The PDK used here is IHP SG13G2 with a modified .lib file: the timing, capacitance and power values were changed, while the .lef, .gds and wire RC files are unchanged. All results below are for the modified .lib, and differ from what the original PDK gives.

<file path="config.mk">
export PLATFORM = ihp-sg13g2
export DESIGN_NAME = multicycle_mem_arbiter
export DESIGN_NICKNAME = d
export VERILOG_FILES = /design/src/rtl/mem_arb_pkg.sv /design/src/rtl/mem_arb_grant.sv /design/src/rtl/multicycle_mem_arbiter.sv
export SDC_FILE = /design/constraint.sdc
export NUM_CORES = 1
export LEC_CHECK = 0
export BUFFER_PORTS_ARGS = -buffer_cell sg13g2_buf_2
export CAP_MARGIN = 20
export CORE_MARGIN = 20
export CORE_UTILIZATION = 44
export CTS_CLUSTER_DIAMETER = 60
export DETAILED_ROUTE_END_ITERATION = 8
export HOLD_SLACK_MARGIN = 0.02
export LIB_FILES = /design/modified/sg13g2_stdcell_typ_1p20V_25C.lib
export PLACE_DENSITY = 0.78
export SLEW_MARGIN = 40
export SYNTH_ARGS = -nofsm -noshare
export SYNTH_HDL_FRONTEND = slang
export SYNTH_SLANG_ARGS = --single-unit
</file>
<file path="constraint.sdc">
create_clock -name clock -period 1.3 [get_ports clock]
set_input_delay 0.195 -clock clock [delete_from_list [all_inputs] [get_ports clock]]
set_output_delay 0.195 -clock clock [all_outputs]
set_load 0.005 [all_outputs]
</file>
<file path="src/rtl/mem_arb_pkg.sv">
// Shared definitions for the multicycle memory arbiter.
//   state_e   : transaction sequencer states
//   PORT_CORE : requester index of the multicycle core (port 0)
//   PORT_HOST : requester index of the external host (port 1)
package mem_arb_pkg;

  typedef enum logic [1:0] {
    IDLE   = 2'd0,
    ACCESS = 2'd1,
    WAIT   = 2'd2,
    RESP   = 2'd3
  } state_e;

  localparam logic PORT_CORE = 1'b0;
  localparam logic PORT_HOST = 1'b1;

endpackage

</file>
<file path="src/rtl/mem_arb_grant.sv">
// Combinational grant picker for the two requesters.
//   valid[1:0]   : request valids, index = port
//   last_grant   : port that won the previous handshake
//   grant_c[1:0] : one-hot grant, 0 when nobody requests
// Build option MEM_ARB_ROUND_ROBIN_EN: ties alternate away from last_grant;
// otherwise the core port wins every tie.
module mem_arb_grant
  import mem_arb_pkg::*;
(
  input  logic [1:0] valid,
  input  logic       last_grant,
  output logic [1:0] grant_c
);

`ifdef MEM_ARB_ROUND_ROBIN_EN
  // A lone requester's valid is already a one-hot grant.
  always_comb begin
    grant_c = valid;
    if (valid == 2'b11) begin
      grant_c = (last_grant == PORT_HOST) ? 2'b01 : 2'b10;
    end
  end
`else
  logic unused_last_grant;
  assign unused_last_grant = last_grant;

  always_comb begin
    grant_c = 2'b00;
    if (valid[PORT_CORE]) begin
      grant_c = 2'b01;
    end else if (valid[PORT_HOST]) begin
      grant_c = 2'b10;
    end
  end
`endif

endmodule

</file>
<file path="src/rtl/multicycle_mem_arbiter.sv">
// Shares one single-ported fixed-latency memory between the multicycle core
// (m0) and an external host (m1), one transaction in flight at a time.
//   clock, reset       : rising-edge clock, async active-low reset
//   m0_* / m1_*        : request (valid/ready/address/write/data/mask) and
//                        response (rsp_valid strobe, read_data) per port
//   mem_*              : memory address, read/write strobes, write data/mask,
//                        read data returning MEM_LATENCY cycles after strobe
// Build option MEM_ARB_ROUND_ROBIN_EN selects round-robin tie breaking
// (see mem_arb_grant); default is fixed priority to the core.
module multicycle_mem_arbiter
  import mem_arb_pkg::*;
#(
  parameter int unsigned ADDR_WIDTH  = 32,
  parameter int unsigned DATA_WIDTH  = 32,
  parameter int unsigned MEM_LATENCY = 1
) (
  input  logic                    clock,
  input  logic                    reset,
  input  logic                    m0_valid,
  output logic                    m0_ready,
  input  logic [ADDR_WIDTH-1:0]   m0_address,
  input  logic                    m0_write,
  input  logic [DATA_WIDTH-1:0]   m0_write_data,
  input  logic [DATA_WIDTH/8-1:0] m0_byte_mask,
  output logic                    m0_rsp_valid,
  output logic [DATA_WIDTH-1:0]   m0_read_data,
  input  logic                    m1_valid,
  output logic                    m1_ready,
  input  logic [ADDR_WIDTH-1:0]   m1_address,
  input  logic                    m1_write,
  input  logic [DATA_WIDTH-1:0]   m1_write_data,
  input  logic [DATA_WIDTH/8-1:0] m1_byte_mask,
  output logic                    m1_rsp_valid,
  output logic [DATA_WIDTH-1:0]   m1_read_data,
  output logic [ADDR_WIDTH-1:0]   mem_address,
  output logic                    mem_read_en,
  output logic                    mem_write_en,
  output logic [DATA_WIDTH-1:0]   mem_write_data,
  output logic [DATA_WIDTH/8-1:0] mem_byte_mask,
  input  logic [DATA_WIDTH-1:0]   mem_read_data
);

  localparam int unsigned MASK_W = DATA_WIDTH / 8;
  localparam int unsigned CNT_W  = (MEM_LATENCY > 1) ? $clog2(MEM_LATENCY) : 1;

  state_e                  state_q, state_d;
  logic [CNT_W-1:0]        cnt_q, cnt_d;
  logic                    owner_q, owner_d;
  logic                    write_q, write_d;
  logic                    last_grant_q, last_grant_d;
  logic [ADDR_WIDTH-1:0]   mem_address_q, mem_address_d;
  logic [DATA_WIDTH-1:0]   mem_write_data_q, mem_write_data_d;
  logic [MASK_W-1:0]       mem_byte_mask_q, mem_byte_mask_d;
  logic                    mem_read_en_q, mem_read_en_d;
  logic                    mem_write_en_q, mem_write_en_d;
  logic [1:0]              rsp_valid_q, rsp_valid_d;
  logic [DATA_WIDTH-1:0]   rd0_q, rd0_d;
  logic [DATA_WIDTH-1:0]   rd1_q, rd1_d;
  logic [1:0]              grant_c;
  logic                    sel_c;

  mem_arb_grant u_grant (
    .valid      ({m1_valid, m0_valid}),
    .last_grant (last_grant_q),
    .grant_c    (grant_c)
  );

  assign sel_c = grant_c[PORT_HOST] ? PORT_HOST : PORT_CORE;

  // Ready is a same-cycle handshake; held low while reset is asserted.
  assign m0_ready = reset && (state_q == IDLE) && grant_c[PORT_CORE];
  assign m1_ready = reset && (state_q == IDLE) && grant_c[PORT_HOST];

  // Next-state and registered-output logic.
  always_comb begin
    state_d          = state_q;
    cnt_d            = cnt_q;
    owner_d          = owner_q;
    write_d          = write_q;
    last_grant_d     = last_grant_q;
    mem_address_d    = mem_address_q;
    mem_write_data_d = mem_write_data_q;
    mem_byte_mask_d  = mem_byte_mask_q;
    mem_read_en_d    = 1'b0;
    mem_write_en_d   = 1'b0;
    rsp_valid_d      = 2'b00;
    rd0_d            = rd0_q;
    rd1_d            = rd1_q;

    case (state_q)
      IDLE: begin
        if (|grant_c) begin
          owner_d          = sel_c;
          last_grant_d     = sel_c;
          write_d          = sel_c ? m1_write      : m0_write;
          mem_address_d    = sel_c ? m1_address    : m0_address;
          mem_write_data_d = sel_c ? m1_write_data : m0_write_data;
          mem_byte_mask_d  = sel_c ? m1_byte_mask  : m0_byte_mask;
          // Strobes are registered so they appear during ACCESS.
          mem_read_en_d    = !write_d;
          mem_write_en_d   = write_d;
          state_d          = ACCESS;
        end
      end
      ACCESS: begin
        cnt_d   = CNT_W'(MEM_LATENCY - 1);
        state_d = WAIT;
      end
      WAIT: begin
        if (cnt_q == '0) begin
          // Last wait cycle: read data is valid now; writes answer with 0.
          rsp_valid_d[owner_q] = 1'b1;
          if (owner_q == PORT_HOST) begin
            rd1_d = write_q ? '0 : mem_read_data;
          end else begin
            rd0_d = write_q ? '0 : mem_read_data;
          end
          state_d = RESP;
        end else begin
          cnt_d = cnt_q - CNT_W'(1);
        end
      end
      RESP: begin
        state_d = IDLE;
      end
      default: begin
        state_d = IDLE;
      end
    endcase
  end

  // State register; async reset aborts any transaction in flight.
  always_ff @(posedge clock or negedge reset) begin
    if (!reset) begin
      state_q          <= IDLE;
      cnt_q            <= '0;
      owner_q          <= PORT_CORE;
      write_q          <= 1'b0;
      last_grant_q     <= PORT_HOST;
      mem_address_q    <= '0;
      mem_write_data_q <= '0;
      mem_byte_mask_q  <= '0;
      mem_read_en_q    <= 1'b0;
      mem_write_en_q   <= 1'b0;
      rsp_valid_q      <= 2'b00;
      rd0_q            <= '0;
      rd1_q            <= '0;
    end else begin
      state_q          <= state_d;
      cnt_q            <= cnt_d;
      owner_q          <= owner_d;
      write_q          <= write_d;
      last_grant_q     <= last_grant_d;
      mem_address_q    <= mem_address_d;
      mem_write_data_q <= mem_write_data_d;
      mem_byte_mask_q  <= mem_byte_mask_d;
      mem_read_en_q    <= mem_read_en_d;
      mem_write_en_q   <= mem_write_en_d;
      rsp_valid_q      <= rsp_valid_d;
      rd0_q            <= rd0_d;
      rd1_q            <= rd1_d;
    end
  end

  assign mem_address    = mem_address_q;
  assign mem_read_en    = mem_read_en_q;
  assign mem_write_en   = mem_write_en_q;
  assign mem_write_data = mem_write_data_q;
  assign mem_byte_mask  = mem_byte_mask_q;
  assign m0_rsp_valid   = rsp_valid_q[PORT_CORE];
  assign m1_rsp_valid   = rsp_valid_q[PORT_HOST];
  assign m0_read_data   = rd0_q;
  assign m1_read_data   = rd1_q;

endmodule

</file>
<file path="ihp-sg13g2_excerpts/config.mk">
# Excerpt of ihp-sg13g2/config.mk
# The design's config.mk overrides what is set with ?=.
export DONT_USE_CELLS += \
sg13g2_lgcp_1 \
sg13g2_sighold \
sg13g2_slgcp_1 \
sg13g2_dfrbp_2
export IO_PLACER_V ?= Metal2
export IO_PLACER_H ?= Metal3
export CORE_MARGIN ?= 17.5
export PLACE_DENSITY ?= 0.65
export MIN_ROUTING_LAYER    ?= Metal2
export MAX_ROUTING_LAYER    ?= Metal5
</file>
<file path="ihp-sg13g2_excerpts/tech.lef">
# Excerpt of ihp-sg13g2/lef/sg13g2_tech.lef
LAYER Metal1
  TYPE ROUTING ;
  DIRECTION HORIZONTAL ;
  PITCH 0.42 ;
  WIDTH 0.16 ;
END Metal1
LAYER Metal2
  TYPE ROUTING ;
  DIRECTION VERTICAL ;
  PITCH 0.48 ;
  WIDTH 0.20 ;
END Metal2
LAYER Metal3
  TYPE ROUTING ;
  DIRECTION HORIZONTAL ;
  PITCH 0.42 ;
  WIDTH 0.20 ;
END Metal3
LAYER Metal4
  TYPE ROUTING ;
  DIRECTION VERTICAL ;
  PITCH 0.48 ;
  WIDTH 0.20 ;
END Metal4
LAYER Metal5
  TYPE ROUTING ;
  DIRECTION HORIZONTAL ;
  PITCH 0.42 ;
  WIDTH 0.20 ;
END Metal5
# Excerpt of ihp-sg13g2/lef/sg13g2_stdcell.lef
SITE CoreSite
  CLASS CORE ;
  SIZE 0.48 BY 3.78 ;
END CoreSite
</file>
<file path="ihp-sg13g2_excerpts/setRC.tcl">
# Excerpt of ihp-sg13g2/setRC.tcl
# Resistance in kohm and capacitance in pF, per um of wire. Final timing uses extracted values instead.
set_layer_rc -layer Metal2 -resistance 2.53519E-03 -capacitance 1.69121E-04
set_layer_rc -layer Metal3 -resistance 1.54329E-03 -capacitance 1.82832E-04
set_layer_rc -layer Metal4 -resistance 6.31424E-04 -capacitance 1.66454E-04
set_layer_rc -layer Metal5 -resistance 6.84051E-04 -capacitance 8.57431E-05
set_wire_rc -signal -resistance 2.07259E-03 -capacitance 1.73072E-04
set_wire_rc -clock -resistance 2.48603E-03 -capacitance 1.44812E-04
</file>
<file path="ihp-sg13g2_excerpts/modified/cells.lib">
/* modified .lib (not the original values) */
/* An excerpt, not the whole library; the values are the modified ones that the flow read. Cells:
   for some kinds of gate, the type with the most total area after synthesis (run 1). It also covers
   part of the worst setup path after layout (run 1). Some of that path's arcs have their delay
   table, with only the index points near the path's slews and loads. Where several tables fit an
   arc's edges, the slowest sets its delay; tables that set no delay on this path are left out. The
   other tables are samples, cut to their first index points. Everything else is left out. */
/* /design/modified/sg13g2_stdcell_typ_1p20V_25C.lib (modified) */
library (sg13g2_stdcell_typ_1p20V_25C) {
  delay_model : table_lookup;
  capacitive_load_unit (1,pf);
  leakage_power_unit : "1pW";
  time_unit : "1ns";
  voltage_unit : "1V";
  input_threshold_pct_fall : 50;
  input_threshold_pct_rise : 50;
  nom_voltage : 1.2;
  output_threshold_pct_fall : 50;
  output_threshold_pct_rise : 50;
  slew_lower_threshold_pct_fall : 20;
  slew_lower_threshold_pct_rise : 20;
  slew_upper_threshold_pct_fall : 80;
  slew_upper_threshold_pct_rise : 80;
  power_lut_template (POWER_7x7ds1) {
    variable_1 : input_transition_time;
    variable_2 : total_output_net_capacitance;
  }
  lu_table_template (TIMING_DELAY_7x7ds1) {
    variable_1 : input_net_transition;
    variable_2 : total_output_net_capacitance;
  }
  power_lut_template (passive_POWER_7x1ds1) {
    variable_1 : input_transition_time;
  }
  cell (sg13g2_a21oi_1) {
    area : 9.072;
    cell_leakage_power : 116.767;
    pin (Y) {
      direction : "output";
      function : "!((A1*A2)+B1)";
      timing () {
        related_pin : "A1";
        timing_sense : negative_unate;
        timing_type : combinational;
        cell_rise (TIMING_DELAY_7x7ds1) {
          index_1 ("0.0186, 0.0966");
          index_2 ("0.001, 0.0234");
          values ( \
            "0.0806855, 0.307369", \
            "0.124954, 0.363199" \
          );
        }
      }
    }
    pin (A1) {
      direction : "input";
      capacitance : 0.00250155;
    }
    pin (A2) {
      direction : "input";
      capacitance : 0.00253108;
    }
    pin (B1) {
      direction : "input";
      capacitance : 0.00238898;
    }
  }
  cell (sg13g2_and3_1) {
    area : 12.7008;
    cell_leakage_power : 95.3303;
    pin (X) {
      direction : "output";
      function : "(A*B*C)";
      timing () {
        related_pin : "A";
        timing_sense : positive_unate;
        timing_type : combinational;
        cell_rise (TIMING_DELAY_7x7ds1) {
          index_1 ("0.0186, 0.0966");
          index_2 ("0.001, 0.0234");
          values ( \
            "0.100688, 0.185369", \
            "0.136304, 0.221556" \
          );
        }
      }
    }
    pin (A) {
      direction : "input";
      capacitance : 0.00278929;
    }
    pin (B) {
      direction : "input";
      capacitance : 0.00276585;
    }
    pin (C) {
      direction : "input";
      capacitance : 0.00277473;
    }
  }
  cell (sg13g2_buf_16) {
    area : 45.36;
    cell_leakage_power : 858.942;
    pin (X) {
      direction : "output";
      function : "A";
      timing () {
        related_pin : "A";
        timing_sense : positive_unate;
        timing_type : combinational;
        cell_rise (TIMING_DELAY_7x7ds1) {
          index_1 ("0.0186, 0.0966, 0.174");
          index_2 ("0.001, 0.3744, 0.624");
          values ( \
            "0.0822753, 0.191015, 0.255784", \
            "0.137607, 0.248101, 0.312734", \
            "0.173498, 0.286956, 0.351302" \
          );
        }
      }
      internal_power () {
        related_pin : "A";
        rise_power (POWER_7x7ds1) {
          index_1 ("0.0186, 0.0966, 0.174");
          index_2 ("0.001, 0.3744");
          values ( \
            "0.0703176, 0.0782518", \
            "0.0692119, 0.0747189", \
            "0.0703382, 0.073512" \
          );
        }
      }
    }
    pin (A) {
      direction : "input";
      capacitance : 0.0167089;
    }
  }
  cell (sg13g2_buf_8) {
    area : 23.5872;
    pin (X) {
      direction : "output";
      function : "A";
      timing () {
        related_pin : "A";
        timing_sense : positive_unate;
        timing_type : combinational;
        cell_rise (TIMING_DELAY_7x7ds1) {
          index_1 ("0.0966, 0.174, 0.3294");
          index_2 ("0.001, 0.1872");
          values ( \
            "0.137707, 0.246512", \
            "0.173866, 0.285556", \
            "0.226151, 0.344402" \
          );
        }
      }
    }
    pin (A) {
      direction : "input";
      capacitance : 0.00839446;
    }
  }
  cell (sg13g2_dfrbpq_1) {
    area : 48.9888;
    cell_leakage_power : 290.994;
    pin (Q) {
      direction : "output";
      function : "IQ";
    }
    pin (CLK) {
      direction : "input";
      capacitance : 0.00227114;
      internal_power () {
        rise_power (passive_POWER_7x1ds1) {
          index_1 ("0.0186, 0.0966, 0.174");
          values ( \
            "0.0117096, 0.0113001, 0.0113281" \
          );
        }
      }
    }
    pin (D) {
      direction : "input";
      capacitance : 0.00116409;
    }
    pin (RESET_B) {
      direction : "input";
      capacitance : 0.00417106;
    }
    ff (IQ,IQN) {
      clear : "RESET_B'";
      clocked_on : "CLK";
      next_state : "D";
    }
  }
  cell (sg13g2_dfrbpq_2) {
    area : 50.8032;
    pin (Q) {
      direction : "output";
      function : "IQ";
      timing () {
        related_pin : "CLK";
        timing_sense : non_unate;
        timing_type : rising_edge;
        cell_fall (TIMING_DELAY_7x7ds1) {
          index_1 ("0.0186, 0.0966");
          index_2 ("0.001, 0.0468");
          values ( \
            "0.203491, 0.279586", \
            "0.249335, 0.325342" \
          );
        }
      }
    }
    pin (CLK) {
      direction : "input";
      capacitance : 0.00227883;
    }
    pin (D) {
      direction : "input";
      capacitance : 0.00116709;
    }
    pin (RESET_B) {
      direction : "input";
      capacitance : 0.00420719;
    }
    ff (IQ,IQN) {
      clear : "RESET_B'";
      clocked_on : "CLK";
      next_state : "D";
    }
  }
  cell (sg13g2_inv_1) {
    area : 5.4432;
    cell_leakage_power : 51.6626;
    pin (Y) {
      direction : "output";
      function : "!(A)";
      timing () {
        related_pin : "A";
        timing_sense : negative_unate;
        timing_type : combinational;
        cell_rise (TIMING_DELAY_7x7ds1) {
          index_1 ("0.0186, 0.0966");
          index_2 ("0.001, 0.0234, 0.039");
          values ( \
            "0.0273511, 0.112913, 0.170422", \
            "0.0529784, 0.169414, 0.229215" \
          );
        }
      }
    }
    pin (A) {
      direction : "input";
      capacitance : 0.00272408;
    }
  }
  cell (sg13g2_mux2_1) {
    area : 18.144;
    cell_leakage_power : 172.437;
    pin (X) {
      direction : "output";
      function : "(!S*A0)+(S*A1)";
      timing () {
        related_pin : "S";
        timing_sense : negative_unate;
        timing_type : combinational;
        when : "(A0 * !A1)";
        cell_fall (TIMING_DELAY_7x7ds1) {
          index_1 ("0.0186, 0.0966");
          index_2 ("0.001, 0.0234");
          values ( \
            "0.173259, 0.255855", \
            "0.21499, 0.297496" \
          );
        }
      }
      internal_power () {
        related_pin : "S";
        rise_power (POWER_7x7ds1) {
          index_1 ("0.0186, 0.0966, 0.174");
          index_2 ("0.001, 0.0234");
          values ( \
            "0.0133429, 0.0139023", \
            "0.0132086, 0.0137397", \
            "0.0131627, 0.0135898" \
          );
        }
      }
    }
    pin (A0) {
      direction : "input";
      capacitance : 0.00266933;
    }
    pin (A1) {
      direction : "input";
      capacitance : 0.00276923;
    }
    pin (S) {
      direction : "input";
      capacitance : 0.0048483;
    }
  }
  cell (sg13g2_nand3b_1) {
    area : 12.7008;
    cell_leakage_power : 94.1668;
    pin (Y) {
      direction : "output";
      function : "!(!A_N*B*C)";
      timing () {
        related_pin : "A_N";
        timing_sense : positive_unate;
        timing_type : combinational;
        cell_rise (TIMING_DELAY_7x7ds1) {
          index_1 ("0.0186, 0.0966, 0.174");
          index_2 ("0.001, 0.0234, 0.039");
          values ( \
            "0.0538097, 0.11711, 0.159575", \
            "0.0865801, 0.150501, 0.193109", \
            "0.107391, 0.171745, 0.21441" \
          );
        }
      }
    }
    pin (A_N) {
      direction : "input";
      capacitance : 0.00271152;
    }
    pin (B) {
      direction : "input";
      capacitance : 0.00362717;
    }
    pin (C) {
      direction : "input";
      capacitance : 0.0036476;
    }
  }
  cell (sg13g2_nor2_2) {
    area : 10.8864;
    pin (Y) {
      direction : "output";
      function : "!(A+B)";
      timing () {
        related_pin : "A";
        timing_sense : negative_unate;
        timing_type : combinational;
        cell_rise (TIMING_DELAY_7x7ds1) {
          index_1 ("0.0186, 0.0966");
          index_2 ("0.001, 0.0234");
          values ( \
            "0.0630314, 0.169925", \
            "0.100365, 0.219037" \
          );
        }
      }
    }
    pin (A) {
      direction : "input";
      capacitance : 0.00528102;
    }
    pin (B) {
      direction : "input";
      capacitance : 0.00509993;
    }
  }
  cell (sg13g2_nor2b_1) {
    area : 9.072;
    cell_leakage_power : 117.232;
    pin (Y) {
      direction : "output";
      function : "!(A+!B_N)";
    }
    pin (A) {
      direction : "input";
      capacitance : 0.00266037;
    }
    pin (B_N) {
      direction : "input";
      capacitance : 0.002062;
    }
  }
  cell (sg13g2_nor2b_2) {
    area : 12.7008;
    pin (Y) {
      direction : "output";
      function : "!(A+!B_N)";
      timing () {
        related_pin : "B_N";
        timing_sense : positive_unate;
        timing_type : combinational;
        cell_rise (TIMING_DELAY_7x7ds1) {
          index_1 ("0.0186, 0.0966, 0.174");
          index_2 ("0.001, 0.0468");
          values ( \
            "0.125692, 0.342371", \
            "0.186534, 0.403403", \
            "0.226928, 0.445066" \
          );
        }
      }
    }
    pin (A) {
      direction : "input";
      capacitance : 0.0051612;
    }
    pin (B_N) {
      direction : "input";
      capacitance : 0.00243923;
    }
  }
  cell (sg13g2_xor2_1) {
    area : 14.5152;
    cell_leakage_power : 133.068;
    pin (X) {
      direction : "output";
      function : "(A^B)";
      timing () {
        related_pin : "A";
        timing_sense : non_unate;
        timing_type : combinational;
        cell_rise (TIMING_DELAY_7x7ds1) {
          index_1 ("0.0186, 0.0966, 0.174");
          index_2 ("0.001, 0.0234");
          values ( \
            "0.0763441, 0.247867", \
            "0.113541, 0.290897", \
            "0.136305, 0.327119" \
          );
        }
      }
    }
    pin (A) {
      direction : "input";
      capacitance : 0.00453876;
    }
    pin (B) {
      direction : "input";
      capacitance : 0.00405713;
    }
  }
}
</file>
The following results are with the modified .lib, not the original.
Yosys cells after proc, flatten, opt, wreduce, memory -nomap -nowiden
Cells that the tools add are included.

operators by class
  $add $sub $neg = 1
  multipliers = 0
  div/mod/pow operators = 0
  magnitude comparators = 2
  equality and inequality tests = 5
  shifts and indexed selects = 0
  multiplexer cells = 21
  bitwise logic cells = 2
  reduce and logical (&&, ||, !) cells = 12

operators by type and width
  operator             count
  $mux 32              3
  $mux 2               6
  $mux 1               8
  $pmux 2 s4           1
  $reduce_and 3->1     2
  $eq 2x2->1 const B   2
  $logic_and 1x1->1    4
  $mux 4               1
  $reduce_and 2->1     2
  $eq 2x1->1 const B   1
  $logic_not 2->1      1
  $lt 1x2->1 const B   1
  $ne 2x1->1 const B   1
  $ne 2x2->1 const B   1
  $not 1->1            2
  $pmux 1 s2           1
  $reduce_bool 2->1    1
  $reduce_or 2->1      1
  $demux 1 s1          1
  $ge 1x1->1 const B   1
  $logic_not 1->1      1
  $sub 1x1->1 const B  1

word-level totals
  register bits = 141
  latch bits = 0
  memory bits (writable) = 0
  memory bits (read-only) = 0
  bits of input ports = 174
  output and inout port bits = 138
  word-level logic and storage cells = 55
  memories = 0

Longest topological paths before layout
Gate-level depths: netlist (run 1).

  depth after elaboration = 7
  depth in mapped cells = 6
  depth with buffers taken out = 3

Cells and area by module
Synthesis (run 1) repeated with hierarchy kept, for this count alone.

unflattened totals
  cells, all modules = 423
  area total of the unflattened synthesis = 11675.7 µm²

modules (own cells, without submodules)
  module                  instances  cells an instance  area each (µm²)  seq. area each (µm²)
  multicycle_mem_arbiter  1          421                11655.7          6907.4
  mem_arb_grant           1          2                  20.0             0.0

Worst setup path after synthesis (run 1)
Ideal clock, no wire load.

  path kind = register -> register
  start = register state_q[0]
  end = register write_q
  setup time = 0.153 ns
  arrival time = 1.235 ns
  data required time = 1.147 ns
  setup slack = -0.088 ns
  stages on the path, launching flop included = 7
  period minus slack after synthesis = 1.388 ns
  path through = dfrbpq_1 buf_8 nor2_2 nor2b_2 buf_8 buf_16 mux2_1

on the way
  cells in the longest elaborated chain, start to end = 2

ends and longest elaborated chain
  what                        line                           text
  from (decl)                 multicycle_mem_arbiter.sv:46   state_e state_q, state_d;
  from (signal assigned)      multicycle_mem_arbiter.sv:149  state_q <= state_d;
  $logic_not 2->1             multicycle_mem_arbiter.sv:90   case (state_q)
  $reduce_and 2->1 (no line)  n/a
  to (signal assigned)        multicycle_mem_arbiter.sv:152  write_q <= write_d;
  to (decl)                   multicycle_mem_arbiter.sv:49   logic write_q, write_d;

No other way between the ends.
A chain may end at the register's enable or synchronous reset.

Worst setup path after layout (run 1)
  start = register state_q[0]
  end = register mem_address_q[15], in the netlist mem_address[15]

on the way
  cells in the longest elaborated chain, start to end = 2

ends and longest elaborated chain
  what                        line                           text
  $logic_not 2->1             multicycle_mem_arbiter.sv:90
  $reduce_and 2->1 (no line)  n/a
  to (signal assigned)        multicycle_mem_arbiter.sv:154  mem_address_q <= mem_address_d;
  to (decl)                   multicycle_mem_arbiter.sv:51   logic [ADDR_WIDTH-1:0] mem_address_q, mem_address_d;

No other way between the ends.

The excerpt's cells in the synthesized netlist (run 1)
cells by type
  cell             count  area of all instances (µm²)
  dfrbpq_1         140    6858.4
  mux2_1           202    3665.1
  buf_16           7      317.5
  nor2b_1          33     299.4
  buf_8            2      47.2
  a21oi_1          3      27.2
  and3_1           2      25.4
  nor2_2           2      21.8
  xor2_1           1      14.5
  nand3b_1         1      12.7
  nor2b_2          1      12.7
  inv_1            2      10.9
  other types (6)  23     223.2
  total            419    11536.0

Cell delays on the worst setup path of the routed design (run 1)
With extracted wires. A load is pins plus wire; the timer also models wire resistance, so a delay can differ from the table's value at that load.

start of the path
  path kind = register -> register
  clock arrival at the launching flip-flop = 0.5773 ns

arc by arc
  cell      arc       edges         input wire delay (ns)  input transition (ns)  load (pF)  cell delay (ns)
  dfrbpq_2  CLK to Q  rise to fall  0.0000                 0.0357                 0.0122     0.2321
  nor2_2    A to Y    fall to rise  0.0002                 0.0391                 0.0160     0.1464
  nor2b_2   B_N to Y  rise to rise  0.0004                 0.1343                 0.0421     0.4009
  buf_8     A to X    rise to rise  0.0006                 0.3027                 0.1213     0.2903
  buf_16    A to X    rise to rise  0.0035                 0.1166                 0.0355     0.1571
  mux2_1    S to X    rise to fall  0.0009                 0.0398                 0.0129     0.2283

at the end point
  arrival time = 2.0383 ns
  data required time = 1.7172 ns
  setup slack = -0.3211 ns

The following results are with the modified .lib, not the original.
==> metrics.txt, run 1 <==
worst reg2reg setup slack=-0.32 ns; DRC=0; worst skew pair latency=0.58 ns; max-fanout violation count=1; static leakage=472 nW; synth cell count leaders=mux2_1, dfrbpq_1, nor2b_1; Seq pwr share=44.5%; Final GP Congestion=0.667; #FFs+latches synth=140; pwr dens=1130 mW/mm²; CTS sink cnt=140; crit-path cells=nor2_2, nor2b_2, buf_8, buf_16, mux2_1; initial antenna violation count=0; final std cells w/o fill=1,010; root buf cell=buf_8; die width=202 µm; Tightest Hold Check Type=in2reg; number of top-level pins=312; largest net degree at the start of global routing=17; Syn Std Cell Area=0.0115 mm²; Setup CP Type=reg2reg; DRT Wirelength=39,600 µm; total global-route track usage=12.4%; min-delay src=mem_read_data[29]; register area=0.00686 mm²; worst-case clock buffer depth=3; synth-to-layout area growth=70.9%; post-DP HPWL=23,500 µm; dpl cell area=0.0149 mm²; global-route wire length before repair=55,600 µm; fmax=0.617 GHz; worst flop-to-flop path endpoint=mem_address[15]$_DFFE_PN0P_; Seq/Total Area, Yosys=59.5%; Final Cell Area=0.0197 mm²; Die Span Y=202 µm; Netlist cell types=18; footprint of the multi-input gates=0.00412 mm²; WHS Path Cells=3; Slew HR=87.5%; CP arrival=2.04 ns; RSZ-0062 raised after global routing=yes; most common cell in the netlist=mux2_1; Gate power share=32.0%; Hold Violations, Final=0; fillers=819; final setup margin=-0.321 ns; wire length per cell=39.2 µm; grt ovf=0; max cap viols=0; Core Region=0.0257 mm²; CTS clock-pin slew for the worst setup and hold paths=0.04 ns; Final nets=1,174; clk_skew=0.00989 ns; post-synth top area share=59.5%; TritonCTS clock tree=done; Mapped Cells=419; top cells by area, synth=dfrbpq_1, mux2_1, buf_16; Port-buffer cells=311; worst vdd ir=9560 µV; Tap Cells=0; Int Power=17.6 mW; failing checks=max-fanout violations, negative setup slack; vias in the first global route=6,422; outcome=complete, but fails checks; die area=0.0408 mm²; max incr delay on CP=0.40 ns; Hold Path End=m1_read_data[29]$_DFFE_PN0P_; layout cell share with drive strength beyond 1=43.5%; Yosys top cell by area=dfrbpq_1; Routed Antenna Nets=0; Worst Path Required=1.72 ns; Max Transition Viols Final=0; Num CTS Buffers=49; syn_area_per_cell=27.5 µm²; Cells after DPL=780; initial core utilization=44.9%; Via density=5.85; period utilization=125%; diode count=0; Critical R2R Launch=state_q[0]$_DFFE_PN0P_; sw frac=20.9%; Worst Path Max Fanout=8; Initial DRT Pass Iterations=5; drt first-iter violations=334; clock share of power=23.5%; via count=5,906; H-tree levels=5; minimum clock period=1.62 ns; crit end category=flop; Rows=42; Critical Path Source Type=flop; synth warn=1; dominant synthesized flop cell=dfrbpq_1; setup violators final=103; syn nets=593; Sw Pwr=4.66 mW; R2R depth=5; highest-delay cell along the critical path=nor2b_2; Slew @ Worst Pin=0.315 ns
-- cells by family (layout without fill, tap and decap cells) --
group / Yosys count / in the layout / synth area share (%)
AOI/OAI and AO/OA: 3 / 3 / 0.236
xor gates and xnor gates: 1 / 1 / 0.126
buffers and inverters: 31 / 622 / 4.94
DFF: 140 / 140 / 59.5
muxes: 202 / 202 / 31.8
and+or+nand+nor: 42 / 42 / 3.48
-- routing by layer --
layer   share of wire, %  vias up  GRT usage [%]  routed length (µm)
Metal2                51     2926           30.7               20300
Metal1                 -     2770              -                   -
Metal3                44      204           19.3               17500
Metal4               4.5        6          0.936                1770
Metal5             0.071        -              0                  28
-- area by class of cell --
| class | count | share of cell area [%] |
|---|---|---|
| Timing Repair Buffer | 559 | 36.1 |
| Inverter | 2 | 0.0552 |
| Multi-Input combinational cell | 248 | 20.9 |
| Sequential cell | 140 | 34.8 |
| Clock buffer | 61 | 8.18 |
-- metrics by stage --
step | utilization, % | hold slack (ns) | setup TNS, ns | setup slack (ns) | total power, mW
after global placement | 57.9 | 0.383 | -15.87 | -0.285 | 15.6
after detailed placement | 57.9 | 0.384 | -16.77 | -0.310 | 15.8
after global routing | 76.8 | 0.0223 | -29.19 | -0.396 | 23.0
after CTS | 76.1 | 0.0206 | -16.83 | -0.323 | 21.8
after floorplan | - | 0.305 | -4.88 | -0.0722 | 13.3
final | 76.8 | 0.0320 | -22.18 | -0.321 | 22.3
-- timing repair --
item	in CTS	in global routing
setup buffers	5	4
endpoints found under the hold margin	110	2
hold buffers	159	3
resized for setup	32	13
setup endpoints to repair	100	135
pin swaps	3	1
cloned	0	0
-- state kept, by name (all words and copies together) (netlist names) --
signal          cells
mem_write_en        1
mem_byte_mask       4
state_q             2
owner_q             1
m0_read_data       32
mem_address        32
rsp_valid_q         2
m1_read_data       32
mem_write_data     32
write_q             1
mem_read_en         1
-- power groups by stage --
stage               Combinational (mW)  Sequential (mW)  Clock, mW
floorplan                         3.58             9.71          0
global placement                  5.78             9.82          0
detailed placement                5.92             9.85          0
CTS                               6.77             9.82       5.20
global route                      7.49             10.1       5.44
finish                            7.14             9.92       5.24
-- how the worst max path moves through the flow --
stage / start / end / slack, ns / cells past startpoint
3_5_place_dp: m1_valid / mem_write_data[9]$_DFFE_PN0P_ / -0.31 / 6
2_1_floorplan: state_q[0]$_DFFE_PN0P_ / write_q$_DFFE_PN0P_ / -0.07 / 6
3_3_place_gp: m1_valid / mem_write_data[9]$_DFFE_PN0P_ / -0.28 / 6
4_1_cts: state_q[0]$_DFFE_PN0P_ / m1_ready / -0.32 / 4
6_report: state_q[0]$_DFFE_PN0P_ / mem_address[15]$_DFFE_PN0P_ / -0.32 / 5
5_1_grt: state_q[0]$_DFFE_PN0P_ / m0_ready / -0.40 / 4
-- cell usage in the layout (no fill, tap or decap) --
master	n
mux2_1	202
a21oi_1	3
nand3b_1	1
and3_1	2
nor3_2	1
nor4_1	1
nor2_2	2
buf_2	343
xor2_1	1
dlygate4sd3_1	162
buf_16	33
dfrbpq_1	137
nor2b_2	1
nor2b_1	33
buf_4	4
buf_1	26
and2_1	1
buf_8	52
dfrbpq_2	3
inv_1	2
-- critical path, delay by kind of cell (launching register included) --
kind / cells / cell delay, ns
buffers and inverters: 2 / 0.45
flip-flops: 1 / 0.23
AND/OR/NAND/NOR: 2 / 0.55
multiplexers: 1 / 0.23
No activity file was read; power rests on OpenSTA's default activity.
==> run 2, diff against run 1 <==
--- a/config.mk
+++ b/config.mk
@@ -8,13 +8,14 @@
 export BUFFER_PORTS_ARGS = -buffer_cell sg13g2_buf_2
 export CAP_MARGIN = 20
 export CORE_MARGIN = 20
-export CORE_UTILIZATION = 44
+export CORE_UTILIZATION = 45
 export CTS_CLUSTER_DIAMETER = 60
 export DETAILED_ROUTE_END_ITERATION = 8
 export HOLD_SLACK_MARGIN = 0.02
 export LIB_FILES = /design/modified/sg13g2_stdcell_typ_1p20V_25C.lib
-export PLACE_DENSITY = 0.78
+export PLACE_DENSITY = 0.77
 export SLEW_MARGIN = 40
 export SYNTH_ARGS = -nofsm -noshare
 export SYNTH_HDL_FRONTEND = slang
 export SYNTH_SLANG_ARGS = --single-unit
+export TNS_END_PERCENT = 10
==> constraint.sdc (replaced) <==
create_clock -name clock -period 1.5 [get_ports clock]
set_input_delay 0.225 -clock clock [delete_from_list [all_inputs] [get_ports clock]]
set_output_delay 0.225 -clock clock [all_outputs]
set_load 0.005 [all_outputs]
The following results are with the modified .lib, not the original.
==> run 2 against run 1 <==
The run still ends with max-fanout violations, negative setup slack unresolved; register-to-register slack better by 0.33 ns; sequential share of layout area up 3.0 points; clock-buffer cell count unchanged; combinational power down 26%; via count down 8.7%; hold slack better by 0.0050 ns; design area down 7.9%; first-iteration DRC count down 18%; cell count down 5.9%; core utilization down 3.5 points; sequential cell count unchanged; worst setup slack better by 0.27 ns; critical path type is now reg2out; largest cell class is now sequential cells.
==> metrics.txt, run 2 (synthesis results as in run 1) <==
final setup margin=-0.0495 ns; Setup CP Type=reg2out; Cells after DPL=778; static leakage=468 nW; Die Span Y=200 µm; Rows=41; fmax=0.645 GHz; layout cell share with drive strength beyond 1=44.3%; Int Power=14.6 mW; Setup TNS=-0.0920 ns; fillers=922; number of top-level pins=312; Via density=5.68; die area=0.0400 mm²; commonest cells after routing, fill and taps aside=buf_2, mux2_1, dfrbpq_1, dlygate4sd3_1, buf_8; pwr dens=1000 mW/mm²; H-tree levels=5; Critical Path Source Type=flop; synth-to-layout area growth=57.5%; CTS sink cnt=140; clock share of power=24.3%; total global-route track usage=10.7%; Core Region=0.0248 mm²; RSZ-0062 raised after global routing=yes; initial core utilization=46.6%; max cap viols=0; worst skew pair latency=0.58 ns; CP arrival=1.32 ns; Hold Violations, Final=0; Routed Antenna Nets=0; global-route wire length before repair=46,600 µm; dpl cell area=0.0147 mm²; minimum clock period=1.55 ns; footprint of the multi-input gates=0.00412 mm²; wire length per cell=36.3 µm; grt ovf=0; register area=0.00686 mm²; diode count=0; TritonCTS clock tree=done; Seq pwr share=46.8%; via count=5,395; Worst Path Required=1.27 ns; Slew @ Worst Pin=0.290 ns; sw frac=19.9%; Final nets=1,114; largest net degree at the start of global routing=17; WL Metal2=18,300 µm; Max Transition Viols Final=0; root buf cell=buf_8; vias in the first global route=5,763; post-DP HPWL=23,700 µm; Port-buffer cells=311; clk_skew=0.0201 ns; DRC=0; Tightest Hold Check Type=in2reg; Worst Path Max Fanout=3; initial antenna violation count=0; drt first-iter violations=275; Tap Cells=0; crit end category=output pin; WL Metal4=1180 µm; Metal3 wire len=15,000 µm; max-fanout violation count=1; Slew HR=88.4%; Initial DRT Pass Iterations=5; die width=200 µm; Final Cell Area=0.0182 mm²; Sw Pwr=3.63 mW; hold slack=0.0370 ns; Final GP Congestion=0.680; outcome=complete, but fails checks; worst vdd ir=7310 µV; commonest non-fill, non-tap cell in the layout=buf_2; Num CTS Buffers=49; Gate power share=28.9%; period utilization=103%; DRT Wirelength=34,500 µm; CTS clock-pin slew for the worst setup and hold paths=0.03 ns; final std cells w/o fill=950; worst-case clock buffer depth=3; failing checks=max-fanout violations, negative setup slack; setup violators final=2
[run 2: cell count changes in the layout (fill, tap and decap cells not counted)]
cell | previous run | this run
dlygate4sd3_1 | 162 | 107
dfrbpq_1 | 137 | 138
buf_16 | 33 | 17
buf_4 | 4 | 3
dfrbpq_2 | 3 | 2
buf_1 | 26 | 38
[run 2: final timing paths]
path                                             from                            to  depth (start not counted)  slack [ns]
min reg2reg                mem_address[4]$_DFFE_PN0P_    mem_address[4]$_DFFE_PN0P_                          1        0.39
max reg2reg                    state_q[0]$_DFFE_PN0P_   mem_address[31]$_DFFE_PN0P_                          5        0.01
max                            state_q[0]$_DFFE_PN0P_                      m1_ready                          4       -0.05
min                                    m0_address[21]   mem_address[21]$_DFFE_PN0P_                          3        0.04
min in group asynchronous                       reset  m0_read_data[17]$_DFFE_PN0P_                          2        0.19
max in group asynchronous                       reset   m0_read_data[5]$_DFFE_PN0P_                          3        0.83
[run 2: layer usage]
metal / vias up / part of all wire [%] / GRT usage [%]
Metal5: - / 0 / 0
Metal4: 0 / 3.4 / 0.324
Metal3: 137 / 43 / 17.0
Metal2: 2597 / 53 / 26.5
Metal1: 2661 / - / -
[run 2: final cells by class]
type,instances,share of cell area (%)
Clock buffer,61,8.88
Sequential cell,140,37.8
Timing Repair Buffer,499,30.6
Inverter,2,0.0599
Multi-Input combinational cell,248,22.7
[run 2: power groups by stage]
stage | Combinational (mW) | Clock, mW | Sequential [mW]
floorplan | 3.10 | 0 | 8.42
global placement | 4.87 | 0 | 8.49
CTS | 5.13 | 4.46 | 8.52
global route | 5.58 | 4.68 | 8.66
detailed placement | 4.99 | 0 | 8.53
finish | 5.27 | 4.43 | 8.54
[run 2: timing repair]
action	in CTS	in global routing
pin swaps	2	1
setup endpoints to repair	7	14
resized for setup	3	3
gates cloned	0	0
hold buffers	77	30
endpoints found under the hold margin	44	35
setup buffers	2	2
[run 2: per-stage QoR]
step	util [%]	setup WS, ns	power (mW)
detailed placement	59.5	-0.164	13.5
global placement	59.5	-0.127	13.4
global route	73.3	-0.114	18.9
finish	73.3	-0.0495	18.2
CTS	71.2	-0.0860	18.1
floorplan	-	0.112	11.5
[run 2: critical path: stages, from the launching register on]
cell and delay [ns]:
dfrbpq_2 0.23, nor2_2 0.11, buf_2 0.16, and3_1 0.14
buf_2 0.12
==> run 3, diff against run 2 <==
==> constraint.sdc (replaced) <==
create_clock -name clock -period 1.8 [get_ports clock]
set_input_delay 0.18 -clock clock [delete_from_list [all_inputs] [get_ports clock]]
set_output_delay 0.18 -clock clock [all_outputs]
set_load 0.005 [all_outputs]
The following results are with the modified .lib, not the original.
==> run 3 against run 2 <==
The run ends with max-fanout violations unresolved; clock-buffer cell count did not move; critical path depth rose by 3; first-iteration DRC count rose by 29%; critical path type is now in2reg; largest cell class unchanged.
==> metrics.txt, run 3 (synthesis results as in run 1) <==
layout cell share with drive strength beyond 1=40.2%; Setup TNS=0 ns; initial antenna violation count=0; Max Transition Viols Final=0; Worst Path Required=2.22 ns; worst reg2reg setup slack=0.09 ns; setup violators final=0; period utilization=98.6%; largest net degree at the start of global routing=17; worst skew pair latency=0.58 ns; RSZ-0062 raised after global routing=yes; Rows=41; dpl cell area=0.0145 mm²; max-fanout violation count=1; via count=5,736; hold slack=0.0300 ns; CP arrival=2.20 ns; Setup CP Type=in2reg; CTS sink cnt=140; Critical Path Source Type=input port; global-route wire length before repair=51,800 µm; Final nets=1,165; H-tree levels=5; root buf cell=buf_8; Tightest Hold Check Type=in2reg; fmax=0.563 GHz; wire length per cell=36.8 µm; Core Region=0.0248 mm²; die width=200 µm; CTS clock-pin slew for the worst setup and hold paths=0.04 ns; minimum clock period=1.78 ns; Final Cell Area=0.0189 mm²; Tap Cells=0; synth-to-layout area growth=63.4%; DRC=0; Num CTS Buffers=49; TritonCTS clock tree=done; diode count=0; commonest cells after routing, fill and taps aside=buf_2, mux2_1, dlygate4sd3_1, dfrbpq_1, buf_1; Routed Antenna Nets=0; failing checks=max-fanout violations; Hold Violations, Final=0; worst-case clock buffer depth=3; die area=0.0400 mm²; number of top-level pins=312; DRT Wirelength=36,900 µm; outcome=complete, but fails checks; initial core utilization=46.6%; static leakage=448 nW; worst vdd ir=6070 µV; total global-route track usage=11.9%; post-DP HPWL=23,600 µm; drt first-iter violations=355; Slew HR=83.6%; clk_skew=0.0140 ns; Initial DRT Pass Iterations=4; Port-buffer cells=311; commonest non-fill, non-tap cell in the layout=buf_2; max cap viols=0; vias in the first global route=6,174; Die Span Y=200 µm; Worst Path Max Fanout=8; grt ovf=0; pwr dens=813 mW/mm²; Final GP Congestion=0.679; Slew @ Worst Pin=0.411 ns; crit end category=flop; Via density=5.73
run 3: cell count changes in the layout (fill, tap and decap cells not counted), sizes merged:
cell / previous run / this run
buf: 453 / 442
dlygate4sd3: 107 / 169
run 3: critical path: stages:
cell,delay [ns]
buf_2,0.10
nor2b_1,0.26
buf_8,0.22
buf_1,0.34
mux2_1,0.31
dlygate4sd3_1,0.61
mux2_1,0.18
run 3: layout make-up:
| cell class | instances | area [µm²] |
|---|---|---|
| Clock buffer | 61 | 1610 |
| Fill cell | 840 | 5920 |
| Inverter | 2 | 10.9 |
| Multi-Input combinational cell | 248 | 4110 |
| Sequential cell | 140 | 6860 |
| Timing Repair Buffer | 550 | 6260 |
run 3: through the flow:
stage | power, mW | cells | worst slack, ns | utilization [%]
after CTS | 15.1 | 999 | 0.0441 | 75.9
after detailed placement | 11.2 | 771 | -0.00824 | 58.4
after floorplan | 9.60 | 419 | 0.412 | -
final | 15.3 | 1001 | 0.0249 | 76.1
after global placement | 11.0 | 771 | 0.0773 | 58.4
after global routing | 15.8 | 1001 | -0.00455 | 76.1
run 3: layer usage:
layer	up-vias	GRT usage, %	wire length [µm]
Metal3	179	17.2	15300
Metal4	0	0.793	1620
Metal5	-	0	0
Metal1	2759	-	-
Metal2	2798	31.4	19900
run 3: repair_timing:
| action | 4_1_cts | 5_1_grt |
|---|---|---|
| hold endpoints to repair | 130 | 2 |
| gates resized for setup | 0 | 3 |
| hold buffers | 167 | 2 |
| endpoints found under the setup margin | 0 | 15 |
| setup buffers | 0 | 0 |
run 3: final timing paths:
check | cells after the start | end | from
worst max-delay path | 7 | mem_byte_mask[1]$_DFFE_PN0P_ | m1_valid
max in group asynchronous | 5 | m1_read_data[12]$_DFFE_PN0P_ | reset
worst min register to register | 1 | mem_address[19]$_DFFE_PN0P_ | mem_address[19]$_DFFE_PN0P_
worst max register to register | 5 | mem_address[18]$_DFFE_PN0P_ | state_q[0]$_DFFE_PN0P_
min in group asynchronous | 2 | mem_address[17]$_DFFE_PN0P_ | reset
worst min-delay path | 3 | mem_address[23]$_DFFE_PN0P_ | m1_address[23]
run 3: where the power goes:
part           internal, mW  switching, mW  total [mW]
sequential             6.57          0.583        7.15
combinational          2.92           1.49        4.41
clock                  2.66           1.09        3.76
total                  12.2           3.16        15.3
